<file path="src/rtl/tap_delay_pkg.sv">
// Shared constants and fill-state type for the tap delay line.
package tap_delay_pkg;

    localparam int TAP_DELAY_WIDTH_DEF = 32;
    localparam int TAP_DELAY_TAPS_DEF  = 4;

    typedef enum logic {
        FILLING = 1'b0,
        FULL    = 1'b1
    } tap_fill_state_e;

endpackage

</file>
<file path="src/rtl/tap_delay_line_if.sv">
// Sample/tap bundle for tap_delay_line; the hold port exists only when
// TAP_DELAY_HOLD_EN is defined.
interface tap_delay_line_if
    import tap_delay_pkg::*;
#(
    parameter int WIDTH = TAP_DELAY_WIDTH_DEF,
    parameter int TAPS  = TAP_DELAY_TAPS_DEF
);
    localparam int CNT_W = $clog2(TAPS + 1);

    logic                  clear;
    logic                  in_valid;
    logic [WIDTH-1:0]      in_data;
`ifdef TAP_DELAY_HOLD_EN
    logic                  hold;
`endif
    logic [WIDTH*TAPS-1:0] taps;
    logic [CNT_W-1:0]      fill_count;
    logic                  window_valid;
    logic                  out_valid;

    modport master (
`ifdef TAP_DELAY_HOLD_EN
        output hold,
`endif
        output clear, in_valid, in_data,
        input  taps, fill_count, window_valid, out_valid
    );

    modport slave (
`ifdef TAP_DELAY_HOLD_EN
        input  hold,
`endif
        input  clear, in_valid, in_data,
        output taps, fill_count, window_valid, out_valid
    );

endinterface

</file>
<file path="src/rtl/tap_stage.sv">
// One delay-line register: synchronous rst/clear to zero, otherwise loads d when load is set.
module tap_stage #(
    parameter int WIDTH = 32
) (
    input  logic             clk,
    input  logic             rst,
    input  logic             clear,
    input  logic             load,
    input  logic [WIDTH-1:0] d,
    output logic [WIDTH-1:0] q
);

    always_ff @(posedge clk) begin
        if (rst || clear) begin
            q <= '0;
        end else if (load) begin
            q <= d;
        end
    end

endmodule

</file>
<file path="src/rtl/tap_delay_line.sv">
// WIDTH x TAPS shift-register delay line with fill tracking and full-window strobe.
// Optional hold input enabled by defining TAP_DELAY_HOLD_EN.
module tap_delay_line
    import tap_delay_pkg::*;
#(
    parameter int WIDTH = TAP_DELAY_WIDTH_DEF,
    parameter int TAPS  = TAP_DELAY_TAPS_DEF
) (
    input  logic            clk,
    input  logic            rst,
    tap_delay_line_if.slave bus
);

    localparam int               CNT_W    = $clog2(TAPS + 1);
    localparam logic [CNT_W-1:0] FULL_CNT = CNT_W'(TAPS);
    localparam logic [CNT_W-1:0] LAST_CNT = CNT_W'(TAPS - 1);

    logic                  accept;
    logic [WIDTH-1:0]      tap_q [TAPS];
    logic [WIDTH*TAPS-1:0] taps_flat;

    tap_fill_state_e  state_q, state_d;
    logic [CNT_W-1:0] fill_cnt_q, fill_cnt_d;
    logic             out_vld_q, out_vld_d;

`ifdef TAP_DELAY_HOLD_EN
    assign accept = bus.in_valid & ~bus.hold;
`else
    assign accept = bus.in_valid;
`endif

    // Tap 0 takes the new sample; each deeper tap takes its shallower neighbour.
    for (genvar k = 0; k < TAPS; k++) begin : g_tap
        logic [WIDTH-1:0] d;
        if (k == 0) begin : g_head
            assign d = bus.in_data;
        end else begin : g_body
            assign d = tap_q[k-1];
        end

        tap_stage #(.WIDTH(WIDTH)) u_stage (
            .clk   (clk),
            .rst   (rst),
            .clear (bus.clear),
            .load  (accept),
            .d     (d),
            .q     (tap_q[k])
        );
    end

    always_comb begin
        taps_flat = '0;
        for (int k = 0; k < TAPS; k++) begin
            taps_flat[k*WIDTH +: WIDTH] = tap_q[k];
        end
    end

    // Strobe uses the pre-edge count so the filling accept also fires it.
    always_comb begin
        state_d    = state_q;
        fill_cnt_d = fill_cnt_q;
        out_vld_d  = 1'b0;
        if (accept) begin
            out_vld_d = (fill_cnt_q >= LAST_CNT);
            if (fill_cnt_q != FULL_CNT) begin
                fill_cnt_d = fill_cnt_q + 1'b1;
            end
            if (fill_cnt_q >= LAST_CNT) begin
                state_d = FULL;
            end
        end
    end

    always_ff @(posedge clk) begin
        if (rst || bus.clear) begin
            state_q    <= FILLING;
            fill_cnt_q <= '0;
            out_vld_q  <= 1'b0;
        end else begin
            state_q    <= state_d;
            fill_cnt_q <= fill_cnt_d;
            out_vld_q  <= out_vld_d;
        end
    end

    assign bus.taps         = taps_flat;
    assign bus.fill_count   = fill_cnt_q;
    assign bus.window_valid = (state_q == FULL);
    assign bus.out_valid    = out_vld_q;

endmodule

</file>
<file path="src/flat_wrapper.sv">
// flat-port wrapper written by rule: the top's interface ports become plain ports
module tap_delay_line_flat import tap_delay_pkg::*;
#(
    parameter int WIDTH = TAP_DELAY_WIDTH_DEF,
    parameter int TAPS  = TAP_DELAY_TAPS_DEF
)
  (clk, rst, bus_clear, bus_in_valid, bus_in_data, bus_taps, bus_fill_count, bus_window_valid, bus_out_valid);
  tap_delay_line_if #(.WIDTH(WIDTH), .TAPS(TAPS)) bus_i ();
  input  logic clk;
  input  logic rst;
  input wire logic [$bits(bus_i.clear)-1:0] bus_clear;
  input wire logic [$bits(bus_i.in_valid)-1:0] bus_in_valid;
  input wire logic [$bits(bus_i.in_data)-1:0] bus_in_data;
  output wire logic [$bits(bus_i.taps)-1:0] bus_taps;
  output wire logic [$bits(bus_i.fill_count)-1:0] bus_fill_count;
  output wire logic [$bits(bus_i.window_valid)-1:0] bus_window_valid;
  output wire logic [$bits(bus_i.out_valid)-1:0] bus_out_valid;
  assign bus_i.clear = bus_clear;
  assign bus_i.in_valid = bus_in_valid;
  assign bus_i.in_data = bus_in_data;
  assign bus_taps = bus_i.taps;
  assign bus_fill_count = bus_i.fill_count;
  assign bus_window_valid = bus_i.window_valid;
  assign bus_out_valid = bus_i.out_valid;
  tap_delay_line #(.WIDTH(WIDTH), .TAPS(TAPS)) u_core (.clk(clk), .rst(rst), .bus(bus_i));
endmodule
</file>
<file path="config.mk">
export PLATFORM = asap7
export DESIGN_NAME = tap_delay_line_flat
export DESIGN_NICKNAME = d
export VERILOG_FILES = /design/src/rtl/tap_delay_pkg.sv /design/src/rtl/tap_delay_line_if.sv /design/src/rtl/tap_stage.sv /design/src/rtl/tap_delay_line.sv /design/src/flat_wrapper.sv
export SDC_FILE = /design/constraint.sdc
export NUM_CORES = 1
export LEC_CHECK = 0
export ABC_AREA = 1
export BUFFER_PORTS_ARGS = -buffer_cell BUFx4_ASAP7_75t_R
export CORE_ASPECT_RATIO = 1.5
export CORE_MARGIN = 2.5
export CORE_UTILIZATION = 29
export CORNER = BC
export CTS_CLUSTER_DIAMETER = 40
export DETAILED_ROUTE_END_ITERATION = 8
export PLACE_DENSITY_LB_ADDON = 0.1
export SLEW_MARGIN = 20
export SYNTH_ARGS = -nofsm -noshare
export SYNTH_HDL_FRONTEND = slang
export SYNTH_SLANG_ARGS = --single-unit
export TNS_END_PERCENT = 1
</file>
<file path="constraint.sdc">
# times in ps, capacitances in fF
create_clock -name clk -period 150 [get_ports clk]
set_input_delay 7.5 -clock clk [delete_from_list [all_inputs] [get_ports clk]]
set_output_delay 7.5 -clock clk [all_outputs]
set_load 5 [all_outputs]
</file>
== Word-level counts from Yosys, hierarchy flattened ==
Cells that the tools add are included.
Word-level totals
  bits in registers: 133
  word-level logic and storage cells: 15
Cells by class
  reductions and logical operators: 4
  bitwise logic cells: 1
  eq/ne operators: 1
  add/subtract/negate cells: 1
  order comparisons: 1
Operator list (number)
  2-bit AND reduction: 2
  3-bit by 1-bit adder with 3-bit output (second input constant): 1
  3-bit by 2-bit >= comparator with 1-bit output (second input constant): 1
  3-bit inequality test (second input constant): 1
  2-bit OR reduction: 1
  1-bit logical OR: 1
  1-bit inverter: 1

== Depth between registers and ports, before layout ==
Gate-level depths: netlist (run 1).
  depth after elaboration: 2
  mapped depth: 6
  gate-level depth less buffers: 4

== By module ==
A second synthesis (run 1) with hierarchy kept.
Second synthesis, totals
  cell total of the unflattened synthesis: 723
  area total of the unflattened synthesis: 102.906 um^2
By module, submodules not included
  tap_stage: instances 4, sequential area each 9.331 um^2, area an instance 24.771 um^2, cells each 174
  tap_delay_line: instances 1, sequential area each 1.458 um^2, area an instance 3.820 um^2, cells each 27

== Worst setup path before layout (run 1) ==
No wires, ideal clock.
  path kind: register to register
  from: register u_core.fill_cnt_q[1] (netlist: u_core.bus.fill_count[1])
  to: register u_core.fill_cnt_q[0] (netlist: u_core.bus.fill_count[0])
  slack: 31.5 ps
  data arrival time: 103.3 ps
  cell stages (with the launch flop): 5
  data required time: 134.8 ps
  path buffers: 0
  path through: DFFHQNx1 > INVx1 > NOR2x1 > OA21x2 > NOR2x1
On the way
  cells in the longest elaborated chain, start to end: 2
Ends and longest elaborated chain
  start: declaration: line tap_delay_line.sv:23  | logic [CNT_W-1:0] fill_cnt_q, fill_cnt_d;
  start signal: assignment: line tap_delay_line.sv:81  | fill_cnt_q <= fill_cnt_d;
  3-bit inequality test: line tap_delay_line.sv:65  | if (fill_cnt_q != FULL_CNT) begin
  2-bit AND reduction (no line)
Every way passes these cells.
A chain may end at the register's enable or synchronous reset.

== Worst setup path in the final report (run 1) ==
  from: register u_core.g_tap[0].u_stage.q[17]
  to: output port bus_taps[17]
RTL lines
  start: declaration: line tap_stage.sv:10  | output logic [WIDTH-1:0] q
  start signal: assignment: line tap_stage.sv:15  | q <= '0;
  start signal: assignment: line tap_stage.sv:17  | q <= d;
  end: declaration: line flat_wrapper.sv:14  | output wire logic [$bits(bus_i.taps)-1:0] bus_taps;
No word-level cell between the ends.

==> results summary, run 1 <==
Measured against its own limit, the worst slew margin works out to 0.687. In this run, CTS created clock tree buffers numbering 17. Broken down by cell family, the worst path's largest delay share belongs to flip-flops. Tracing the worst setup path back leads to its startpoint at u_core.g_tap[0].u_stage.q[17]$_SDFFE_PP0P_. The hold violation total from the final report came to 0. The die footprint came out at 460 sq um. The total number of vias is 5970. The half-perimeter wire length of the detailed placement result is 1.56 mm. The analysis attributes to cell leakage a power of 0.0783 uW. The critical path's slowest cell is DFFHQNx1_ASAP7_75t_R. The count of endpoints failing setup in the final report is 0. The area share of and/or/nand/nor cells after synthesis came out at 0.121.

The largest net degree at the start of global routing came out at 71. The count of buffer and inverter cells on the critical path came out at 2. The horizontal die dimension came out at 18.4 microns. The post-place setup slack came out at 22.2 ps. Setup repair after global routing could not meet its margin everywhere. A synthesized cell averages 0.133 sq um. The number of sinks driven by the clock tree is 133.

The synthesized netlist occupies a cell area of 77.7 sq um. The area of the core is 262 sq um. The slew at the pin closest to its max-slew limit came out at 100 ps. The effective utilization at floorplan came out at 0.297. The net total in the final layout came out at 910. The routability congestion estimate is 0.537. The worst register-to-register path ends at u_core.bus.fill_count[2]$_SDFFE_PP0P_.

The top cell types in the final layout, fill and taps aside, are BUFx2_ASAP7_75t_R (131), DFFHQNx1_ASAP7_75t_R (131), INVx1_ASAP7_75t_R (127). For this block, the initial DRC count from the detailed router was 189. The maximum fanout along the worst path is 3. The number of I/O port buffers came out at 168. Of the total synthesized cell area, the portion taken by XOR and XNOR cells is 0. In this run the register-to-register setup slack is 29 ps. The async set-reset flop share out of synthesis came out at 0. The run finished with clean final reports. The clock transition at the registers of the reported paths came out at 12 ps.

The worst path setup slack after routing is 1.73 ps. Counting every instance in the synthesized netlist gives 582. The type of element launching the critical path is a flip-flop.

The vertical die dimension is 25.0 microns. In this run the number of H-tree levels came out at 4. The number of different library cells used by synthesis comes to 19. On the worst path, the slowest cell contributes a delay of 48 ps. The clock skew after layout is 3.64 ps. Global routing finished with a remaining overflow of 0.

The area fraction in compound gates after synthesis was 0.249. The DRC violation count after routing is 0. The clock tree from TritonCTS is done. The worst endpoint data arrival time came out at 141 ps.

The overall power after layout is 3550 uW. The floorplan has 73 rows. The area overhead of the layout relative to synthesis is 48.3%. The required time at the endpoint of the critical path came out at 143 ps. For this run, the total global-route usage over all layers was measured as 0.0546. The maximum root-to-sink buffer count came out at 2. The post-detailed-route via-to-cell ratio came out at 5.78.

The via count of the first global-routing pass is 5510. The number of max-cap violations came out at 0. The signal on the critical path passes through INVx1 > BUFx6f. The final wirelength came out at 2.09 mm. The area share of fa/ha/maj cells after synthesis is 0.

The hold path depth is 5. The share of synthesized area occupied by flip-flops and latches is 0.499. The length in cells of the worst reg-to-reg path came out at 4. The main combinational cell family by area after synthesis is compound AO/OA/AOI/OAI gates. In this run the critical register-to-register path is launched from u_core.bus.fill_count[1]$_SDFFE_PP0P_. The number of antenna-violating nets in the routed design came out at 0. The number of warnings printed during yosys synthesis came out at 1.

The share of cells above drive strength 1 is 0.517. The first global-routing pass estimated 3.09 mm of wire. The maximum resistive drop on vdd is 7.71 mV. The count of pins over their slew limit came out at 0.

Clock tree synthesis selected as its root buffer the cell BUFx4_ASAP7_75t_R. The dominant synthesized flop cell is DFFHQNx1_ASAP7_75t_R. The pre-antenna-repair detailed-routing pass consisted of 4 iterations. The power density of the placed cells is 30800 nW/um^2. The class of the tightest hold or removal check is in -> reg. Dividing the detail-routed wire length by the instance count gives 2.02 microns. The final setup TNS came out at 0 ps. The clock latency of the later-clocked register in the worst-skew pair is 63 ps. In this run the count of I/O pins placed on the die edge is 169. The worst slack on hold paths is 5.80 ps.

The worst setup path is captured at an output port. The ratio of final minimum period to clock period is 0.988. In this run, synthesis produced a sequential element count of 133. The timing-limited maximum frequency is 6740 MHz.

The minimum clock period came out at 148 ps. The depth of the critical timing path with buffers and inverters included came out at 2. The number of inserted diodes is 0. In this run the worst setup path terminates at bus_taps[17]. When the netlist entered floorplanning its net count stood at 618. By startpoint and endpoint, the worst setup path is classified as reg -> out.
## cells by family after synthesis
logic type | count (synthesis)
and+or+nand+nor | 105
buffers and inverters | 178
AOI/OAI and AO/OA | 166
DFF | 133
## worst min-delay path by stage
stage                          from                                    endpoint  slack (ps)
global route              bus_clear       u_core.bus.fill_count[2]$_SDFFE_PP0P_           2
floorplan           bus_in_data[10]  u_core.g_tap[0].u_stage.q[10]$_SDFFE_PP0P_          10
global placement    bus_in_data[21]  u_core.g_tap[0].u_stage.q[21]$_SDFFE_PP0P_          29
detailed placement  bus_in_data[30]  u_core.g_tap[0].u_stage.q[30]$_SDFFE_PP0P_          29
finish                    bus_clear        u_core.bus.window_valid$_SDFFE_PP0P_           6
CTS                       bus_clear       u_core.bus.fill_count[2]$_SDFFE_PP0P_         0.5
## flip-flops by register name, indices dropped and copies added, names as in the netlist
signal	cells
u_core.bus.fill_count	3
u_core.bus.out_valid	1
u_core.g_tap.u_stage.q	128
u_core.bus.window_valid	1
## worst min-delay path, cell delays in order
cell                 delay, ps
BUFx4_ASAP7_75t_R           15
NOR2x2_ASAP7_75t_R          10
BUFx24_ASAP7_75t_R          22
INVx1_ASAP7_75t_R           14
OAI22x1_ASAP7_75t_R          8
## power breakdown
part | switching, uW | total (uW) | internal (uW) | leakage (uW)
combinational | 270 | 533 | 263 | 0.0510
clock | 578 | 1580 | 1000 | 0.00544
sequential | 37.0 | 1430 | 1400 | 0.0219
## area by class of cell
type,count,area (sq um)
clock inverter,8,0.642
fill,1309,147
timing repair buffer,316,31.6
tap,146,4.26
inverter,135,6.02
sequential,133,38.8
multi-input combinational,271,28.7
clock buffer,24,5.18
## per-layer routing
metal,routed length [microns],track usage,up-vias
M3,926,0.102,291
M1,-,-,2428
M4,245,0.0380,96
M2,790,0.108,3155
M7,0,0,-
M6,0,0,0
M5,128,0.0219,0
## per-stage QoR
step | util | cells | area (sq um)
global route | 0.440 | 1033 | 115
finish | 0.440 | 1033 | 115
detailed placement | 0.370 | 866 | 97.0
floorplan | - | 582 | 77.7
CTS | 0.432 | 1032 | 113
global placement | 0.370 | 866 | 97.0
## timing repair
| item | CTS | global route |
|---|---|---|
| gates resized for setup | 36 | 102 |
| endpoints found under the hold margin | 37 | 0 |
| hold buffers | 131 | 0 |
| setup buffers | 3 | 1 |
| setup endpoints to repair | 34 | 97 |
| pin swaps | 0 | 0 |
## cells in the mapped netlist, types with 3 or more instances
master                  n  area (sq um)
AOI21x1_ASAP7_75t_R    32          3.73
BUFx2_ASAP7_75t_R      24          1.75
BUFx3_ASAP7_75t_R       5         0.437
BUFx4f_ASAP7_75t_R      3         0.350
BUFx6f_ASAP7_75t_R     10          1.46
DFFHQNx1_ASAP7_75t_R  133          38.8
INVx1_ASAP7_75t_R     134          5.86
NAND2x1_ASAP7_75t_R    97          8.49
NOR2x1_ASAP7_75t_R      4         0.350
OA211x2_ASAP7_75t_R    96          11.2
OA21x2_ASAP7_75t_R      3         0.306
OAI21x1_ASAP7_75t_R    33          3.85
No activity file was read; power rests on OpenSTA's default activity.
==> run 2: changes to the inputs <==
--- a/config.mk
+++ b/config.mk
@@ -9,10 +9,12 @@
 export BUFFER_PORTS_ARGS = -buffer_cell BUFx4_ASAP7_75t_R
 export CORE_ASPECT_RATIO = 1.5
 export CORE_MARGIN = 2.5
-export CORE_UTILIZATION = 29
+export CORE_UTILIZATION = 40
 export CORNER = BC
 export CTS_CLUSTER_DIAMETER = 40
 export DETAILED_ROUTE_END_ITERATION = 8
+export GPL_TIMING_DRIVEN = 0
+export MAX_ROUTING_LAYER = M5
 export PLACE_DENSITY_LB_ADDON = 0.1
 export SLEW_MARGIN = 20
 export SYNTH_ARGS = -nofsm -noshare
==> run 2 against run 1 <==
Combinational power increased by 2%. Sequential power about the same. Power increased by 1.3%. Utilization increased by 17 points. Clock skew decreased by 0.20 ps. Flip-flop and latch count unchanged. Wire length increased by 2.6%. Critical path type unchanged. Critical endpoint is now bus_taps[54]. Largest power group unchanged. Highest routed layer unchanged.
==> results summary, run 2 (synthesized netlist as in run 1, its figures left out) <==
The final cell count without fillers was 1042 (was 1033). The register share of total power came out at 0.399 (was 0.404). The library cell used most frequently in the layout, excluding fill and tap cells, is BUFx2_ASAP7_75t_R. The worst slack on hold paths came out at 4.97 ps (was 5.80 ps). The kind of end point of the critical path is an output port (unchanged). The share of cells above drive strength 1 is 0.527 (was 0.517). The overall power after layout is 3590 uW (was 3550 uW).

The wire length the detailed router placed on M2 came out at 714 microns (was 790 microns). The combinational power share is 0.151 (was 0.150). The effective utilization at floorplan is 0.411 (was 0.297). The number of buffers inserted during clock tree synthesis is 17 (unchanged). The switching power of the nets was 855 uW (was 884 uW). The ratio of final minimum period to clock period came out at 0.969 (was 0.988). The uppermost layer routed was M5 (unchanged). The number of max-cap violations was 0 (unchanged). The category of the critical setup timing path was reg -> out (unchanged). The area of the core came to 189 sq um (was 262 sq um).

The horizontal die dimension came out at 16.4 microns (was 18.4 microns). The number of iterations in the first detailed-routing pass came to 4 (unchanged). The cell row count is 62 (was 73). The total number of vias is 6151 (was 5970). The global-route total usage across every layer came out at 0.0932 (was 0.0546).

The slew at the pin closest to its max-slew limit is 49.9 ps (was 100 ps). The minimum clock period came out at 145 ps (was 148 ps). The global-route congestion overflow total is 0 (unchanged). The clock latency of the later-clocked register in the worst-skew pair is 62 ps (was 63 ps). The half-perimeter wire length of the detailed placement result came out at 1.70 mm (was 1.56 mm). The wire length on M3 is 1.10 mm (was 926 microns). The worst endpoint data arrival time is 138 ps (was 141 ps). The net total in the final layout is 942 (was 910). The hold violation total from the final report came out at 0 (unchanged). The type of element launching the critical path is a flip-flop (unchanged). The count of pins on the block boundary is 169 (unchanged).

The count of buffer and inverter cells on the critical path came out at 2 (unchanged). The number of inserted diodes came out at 0 (unchanged). The clock tree from TritonCTS is done (unchanged). The internal portion of total power came to 2740 uW (was 2660 uW). The class of the tightest hold or removal check is in -> reg (unchanged).

The number of instances in the placed design was 873 (was 866). Outcome: finished clean (unchanged). The power density of the placed cells came out at 30900 nW/um^2 (was 30800 nW/um^2). The final wirelength came to 2.14 mm (was 2.09 mm). The post-detailed-route via-to-cell ratio is 5.90 (was 5.78). The count of endpoints failing setup in the final report came out at 0 (unchanged). The detailed-routed wire length on M4 came out at 256 microns (was 245 microns). The mean routed wirelength per cell came out at 2.06 microns (was 2.02 microns). The via count of the first global-routing pass is 5996 (was 5510). The clock skew after layout was 3.44 ps (was 3.64 ps). The register with the highest flop count was u_core.g_tap.u_stage.q (unchanged). The critical path's slowest cell was DFFHQNx1_ASAP7_75t_R (unchanged). The DRC violation count after routing came out at 0 (unchanged). The cell at the root of the clock tree is BUFx4_ASAP7_75t_R (unchanged). The required time at the endpoint of the critical path came out at 143 ps (about the same). The vertical die dimension is 22.1 microns (was 25.0 microns). The clock share of power came out at 0.449 (was 0.445).

The clock transition at the registers of the reported paths was 11 ps (was 12 ps). The standby leakage power is 0.0784 uW (was 0.0783 uW). The initial DRC count came out at 133 (was 189). The worst relative slew slack is 0.844 (was 0.687). List of cells traversed by the critical path: INVx1 > BUFx4 (was INVx1 > BUFx6f). The count of pins over their slew limit was 0 (unchanged).

The routability congestion estimate is 0.567 (was 0.537). Setup repair after global routing missed its margin: yes (unchanged). The maximum resistive drop on vdd came to 18.7 mV (was 7.71 mV). The maximum level of the CTS H-tree came out at 4 (unchanged). The largest net degree at the start of global routing is 17 (was 71). The number of I/O port buffers came out at 167 (was 168).

Most frequent cells in the layout: BUFx2_ASAP7_75t_R (158), INVx1_ASAP7_75t_R (132), DFFHQNx1_ASAP7_75t_R (132) (was BUFx2_ASAP7_75t_R (131), DFFHQNx1_ASAP7_75t_R (131), INVx1_ASAP7_75t_R (127)). The largest incremental delay on the critical path is 41 ps (was 48 ps). The timing-limited maximum frequency came out at 6880 MHz (was 6740 MHz). The maximum root-to-sink buffer count is 2 (unchanged).

The die footprint was 361 sq um (was 460 sq um). The number of sinks driven by the clock tree is 133 (unchanged). The maximum fanout along the worst path came out at 2 (was 3). The cell type group with the largest total delay on the critical path is flip-flops (unchanged). The number of flip-flops under the largest register name came out at 128 (unchanged). The area overhead of the layout relative to synthesis is 49.5% (was 48.3%).

The number of fillers in the final layout came out at 969 (was 1309). The switching fraction of total power came to 0.238 (was 0.249). The number of antenna-violating nets in the routed design was 0 (unchanged). The global-route wire length before repair came to 3.23 mm (was 3.09 mm).
run 2: cell count changes in the layout (fill, tap and decap cells not counted), moves of 5 or more:
cell                delta
INVx2_ASAP7_75t_R      -5
BUFx2_ASAP7_75t_R     +27
BUFx4_ASAP7_75t_R     +16
BUFx4f_ASAP7_75t_R     +5
INVx1_ASAP7_75t_R      +5
BUFx6f_ASAP7_75t_R    -13
run 2: repair_timing:
action | CTS | global route
hold buffers | 132 | 0
gates resized for setup | 5 | 93
setup buffers | 1 | 5
setup endpoints to repair | 4 | 82
pin swaps | 0 | 0
endpoints found under the hold margin | 45 | 0
run 2: layout make-up:
type | count | area, sq um | area share
multi-input cells | 271 | 28.7 | 0.247
repair buffers | 305 | 28.8 | 0.248
flip-flops and latches | 133 | 38.8 | 0.334
clock buffers | 28 | 5.76 | 0.0496
plain buffers | 43 | 4.26 | 0.0367
inverters | 135 | 5.95 | 0.0512
well taps | 124 | 3.62 | 0.0311
clock inverters | 3 | 0.219 | 0.00188
run 2: path summary, 6_finish.rpt:
check                                                   from                               endpoint  slack, ps  cells past startpoint
hold reg to reg         u_core.bus.window_valid$_SDFFE_PP0P_   u_core.bus.window_valid$_SDFFE_PP0P_         37                      1
setup reg to reg       u_core.bus.fill_count[0]$_SDFFE_PP0P_  u_core.bus.fill_count[2]$_SDFFE_PP0P_         37                      4
setup / recovery  u_core.g_tap[1].u_stage.q[22]$_SDFFE_PP0P_                           bus_taps[54]          5                      2
hold / removal                                           rst   u_core.bus.window_valid$_SDFFE_PP0P_          5                      5
run 2: tightest hold or removal path, stage by stage:
cell                 delay, ps
BUFx4_ASAP7_75t_R           15
NOR2x2_ASAP7_75t_R          10
BUFx2_ASAP7_75t_R           21
NAND2x1_ASAP7_75t_R         14
OAI22x1_ASAP7_75t_R          7
run 2: per-stage QoR:
stage                     setup WS [ps]  utilization  instance area (sq um)  setup TNS, ps
after floorplan                    31.5            -                   77.7              0
after global placement             22.3        0.520                   98.3              0
after detailed placement           22.2        0.520                   98.3              0
after CTS                         -3.36        0.604                    114          -3.36
after global routing              -2.87        0.614                    116          -14.0
final                              4.64        0.614                    116              0
run 2: power groups by stage:
stage	Clock (uW)	Sequential, uW	Combinational, uW
after floorplan	0	1470	305
after global placement	0	1470	457
after detailed placement	0	1470	460
after CTS	1620	1430	532
after global routing	1670	1440	568
final	1610	1430	544
run 2: per-layer routing:
layer | GRT usage | vias to the layer above
M7 | - | -
M6 | - | 0
M5 | 0.0211 | 0
M4 | 0.0459 | 99
M3 | 0.152 | 325
M2 | 0.129 | 3236
M1 | - | 2491
==> run 3: changes to the inputs <==
--- a/config.mk
+++ b/config.mk
@@ -6,10 +6,10 @@
 export NUM_CORES = 1
 export LEC_CHECK = 0
 export ABC_AREA = 1
-export BUFFER_PORTS_ARGS = -buffer_cell BUFx4_ASAP7_75t_R
+export BUFFER_PORTS_ARGS = -buffer_cell BUFx2_ASAP7_75t_R
 export CORE_ASPECT_RATIO = 1.5
 export CORE_MARGIN = 2.5
-export CORE_UTILIZATION = 40
+export CORE_UTILIZATION = 30
 export CORNER = BC
 export CTS_CLUSTER_DIAMETER = 40
 export DETAILED_ROUTE_END_ITERATION = 8
==> constraint.sdc (replaced) <==
# times in ps, capacitances in fF
create_clock -name clk -period 172 [get_ports clk]
set_input_delay 8.6 -clock clk [delete_from_list [all_inputs] [get_ports clk]]
set_output_delay 8.6 -clock clk [all_outputs]
set_load 5 [all_outputs]
==> run 3 against run 2 <==
Utilization shrank 18 points. First-iteration DRC count fell by 14%. Critical path depth unchanged. Wire length up 5.2%. Die area is 24% higher. Via count is 0.85% lower. Final cell count increased by 2.1%. Register-to-register slack improved by 25 ps. Sequential share of layout area increased by 1.9 points. Worst setup slack improved by 10 ps. Critical endpoint is now bus_fill_count[0]. Largest power group unchanged. Highest routed layer unchanged.
==> results summary, run 3 (synthesized netlist as in run 1, its figures left out) <==
Outcome: finished clean (unchanged). The horizontal die dimension came out at 18.1 microns (was 16.4 microns). The critical path's slowest cell is DFFHQNx1_ASAP7_75t_R (unchanged). The net total in the final layout came out at 943 (was 942).

The cell at the root of the clock tree was BUFx4_ASAP7_75t_R (unchanged). The clock tree from TritonCTS was done (unchanged). The required time at the endpoint of the critical path is 163 ps (was 143 ps).

The count of buffer and inverter cells on the critical path came out at 2 (unchanged). The cell row count came out at 72 (was 62). The number of iterations in the first detailed-routing pass came out at 4 (unchanged). The hold path depth is 7 (was 5). The kind of end point of the critical path is an output port (unchanged). The number of fillers in the final layout came out at 1332 (was 969).

The class of the tightest hold or removal check is in -> reg (unchanged). The number of I/O port buffers came out at 167 (unchanged). The wire length the detailed router placed on M2 came out at 808 microns (was 714 microns).

The number of max-cap violations came out at 0 (unchanged). The global-route total usage across every layer was 0.0796 (was 0.0932). The worst endpoint data arrival time came out at 148 ps (was 138 ps). The wire length on M3 came out at 1.10 mm (about the same). The post-detailed-route via-to-cell ratio came out at 5.73 (was 5.90).

The commonest non-fill, non-tap cell in the layout is BUFx2_ASAP7_75t_R (unchanged). The mean routed wirelength per cell came out at 2.12 microns (was 2.06 microns). The die footprint came out at 448 sq um (was 361 sq um). The maximum fanout along the worst path is 5 (was 2). The area overhead of the layout relative to synthesis is 41.4% (was 49.5%). The largest net degree at the start of global routing is 17 (unchanged). The internal portion of total power is 2280 uW (was 2740 uW). The via count of the first global-routing pass came to 5875 (was 5996).

The depth of the critical timing path with buffers and inverters included is 2 (unchanged). The count of pins over their slew limit is 0 (unchanged). The switching fraction of total power came out at 0.247 (was 0.238). The cell type group with the largest total delay on the critical path was flip-flops (unchanged).

The final wirelength was 2.26 mm (was 2.14 mm). The initial DRC count came out at 114 (was 133). The timing-limited maximum frequency is 6370 MHz. The combinational power share is 0.141 (was 0.151).

The number of buffers inserted during clock tree synthesis came to 17 (unchanged). The effective utilization at floorplan is 0.306 (was 0.411). The vertical die dimension came out at 24.7 microns (was 22.1 microns). The category of the critical setup timing path is reg -> out (unchanged). The maximum root-to-sink buffer count came to 2 (unchanged). The maximum level of the CTS H-tree came out at 4 (unchanged). The power density of the placed cells is 27500 nW/um^2 (was 30900 nW/um^2). The global-route wire length before repair came to 3.32 mm (was 3.23 mm). The detailed-routed wire length on M4 came out at 270 microns (was 256 microns). Setup repair after global routing missed its margin: no (was yes). The clock transition at the registers of the reported paths came out at 12 ps (was 11 ps). The ratio of final minimum period to clock period came out at 0.912. The global-route congestion overflow total was 0 (unchanged).

The DRC violation count after routing came out at 0 (unchanged). The count of pins on the block boundary is 169 (unchanged). The slew at the pin closest to its max-slew limit came out at 52.2 ps (was 49.9 ps).

The worst relative slew slack was 0.837 (was 0.844). The number of antenna-violating nets in the routed design came out at 0 (unchanged). The uppermost layer routed is M5 (unchanged).

The length in cells of the worst reg-to-reg path came out at 3 (was 4). The largest incremental delay on the critical path came out at 48 ps (was 41 ps). The standby leakage power came to 0.0690 uW (was 0.0784 uW). The type of element launching the critical path is a flip-flop (unchanged). The final setup TNS was 0 ps (unchanged). The clock share of power came to 0.445 (was 0.449). The clock period could shrink to 157 ps. The area of the core was 254 sq um (was 189 sq um). The number of inserted diodes came out at 0 (unchanged). The clock latency of the later-clocked register in the worst-skew pair is 62 ps (about the same). The share of cells above drive strength 1 came out at 0.525 (was 0.527). The number of flip-flops under the largest register name is 128 (unchanged).

The clock skew after layout came out at 3.42 ps (was 3.44 ps). The register with the highest flop count is u_core.g_tap.u_stage.q (unchanged). Most frequent cells in the layout: BUFx2_ASAP7_75t_R (333), INVx1_ASAP7_75t_R (134), DFFHQNx1_ASAP7_75t_R (133) (was BUFx2_ASAP7_75t_R (158), INVx1_ASAP7_75t_R (132), DFFHQNx1_ASAP7_75t_R (132)).

The register share of total power came out at 0.414 (was 0.399). List of cells traversed by the critical path: INVx1 > BUFx2 (was INVx1 > BUFx4). The overall power after layout was 3030 uW (was 3590 uW).

The switching power of the nets came out at 746 uW (was 855 uW). The count of endpoints failing setup in the final report is 0 (unchanged). The total number of vias came out at 6099 (was 6151). The maximum resistive drop on vdd is 7.66 mV (was 18.7 mV). The number of sinks driven by the clock tree is 133 (unchanged). The half-perimeter wire length of the detailed placement result came to 1.82 mm (was 1.70 mm).

The routability congestion estimate came out at 0.594 (was 0.567). The hold violation total from the final report is 0 (unchanged).
[run 3: power by group through the flow]
stage	logic [uW]	registers, uW	clock network, uW
2_1_floorplan	266	1280	0
3_3_place_gp	365	1280	0
3_5_place_dp	368	1290	0
4_1_cts	433	1250	1360
5_1_grt	450	1250	1400
6_report	427	1250	1350
[run 3: timing repair]
item,in CTS,in global routing
endpoints found under the hold margin,48,0
setup buffers,0,0
resized for setup,0,0
hold buffers,139,0
[run 3: layout make-up]
cell class	instances	area, sq um	area share
plain buffers	43	4.26	0.0388
clock buffers	28	5.39	0.0491
clock inverters	4	0.292	0.00265
inverters	135	5.92	0.0539
multi-input cells	271	28.7	0.261
flip-flops and latches	133	38.8	0.353
well taps	144	4.20	0.0382
repair buffers	306	22.3	0.203
[run 3: per-layer routing]
metal  up-vias  global-route usage
M1        2494                   -
M2        3200               0.114
M3         311               0.125
M4          94              0.0399
M5           0              0.0195
M6           0                   -
M7           -                   -
[run 3: worst min-delay path, stage by stage]
cell and delay, ps:
BUFx2_ASAP7_75t_R 10, BUFx2_ASAP7_75t_R 12, BUFx2_ASAP7_75t_R 13, OAI21x1_ASAP7_75t_R 7
BUFx2_ASAP7_75t_R 12, AOI21x1_ASAP7_75t_R 5, BUFx2_ASAP7_75t_R 12
[run 3: worst paths after layout]
path,from,endpoint,slack [ps]
setup / recovery,u_core.bus.fill_count[0]$_SDFFE_PP0P_,bus_fill_count[0],15
hold / removal,bus_in_data[17],u_core.g_tap[0].u_stage.q[17]$_SDFFE_PP0P_,6
setup reg to reg,u_core.bus.fill_count[0]$_SDFFE_PP0P_,u_core.bus.fill_count[2]$_SDFFE_PP0P_,62
hold reg to reg,u_core.bus.window_valid$_SDFFE_PP0P_,u_core.bus.window_valid$_SDFFE_PP0P_,37
[run 3: stage by stage]
stage | cells | worst slack (ps) | hold slack [ps] | cell area, sq um | util
after floorplan | 582 | 53.5 | 11.5 | 77.7 | -
after global placement | 893 | 43.6 | 24.4 | 94.0 | 0.370
after detailed placement | 893 | 43.1 | 24.7 | 94.0 | 0.370
after CTS | 1064 | 10.1 | 0.269 | 110 | 0.432
after global routing | 1064 | 6.82 | 4.28 | 110 | 0.432
final | 1064 | 15.1 | 6.08 | 110 | 0.432
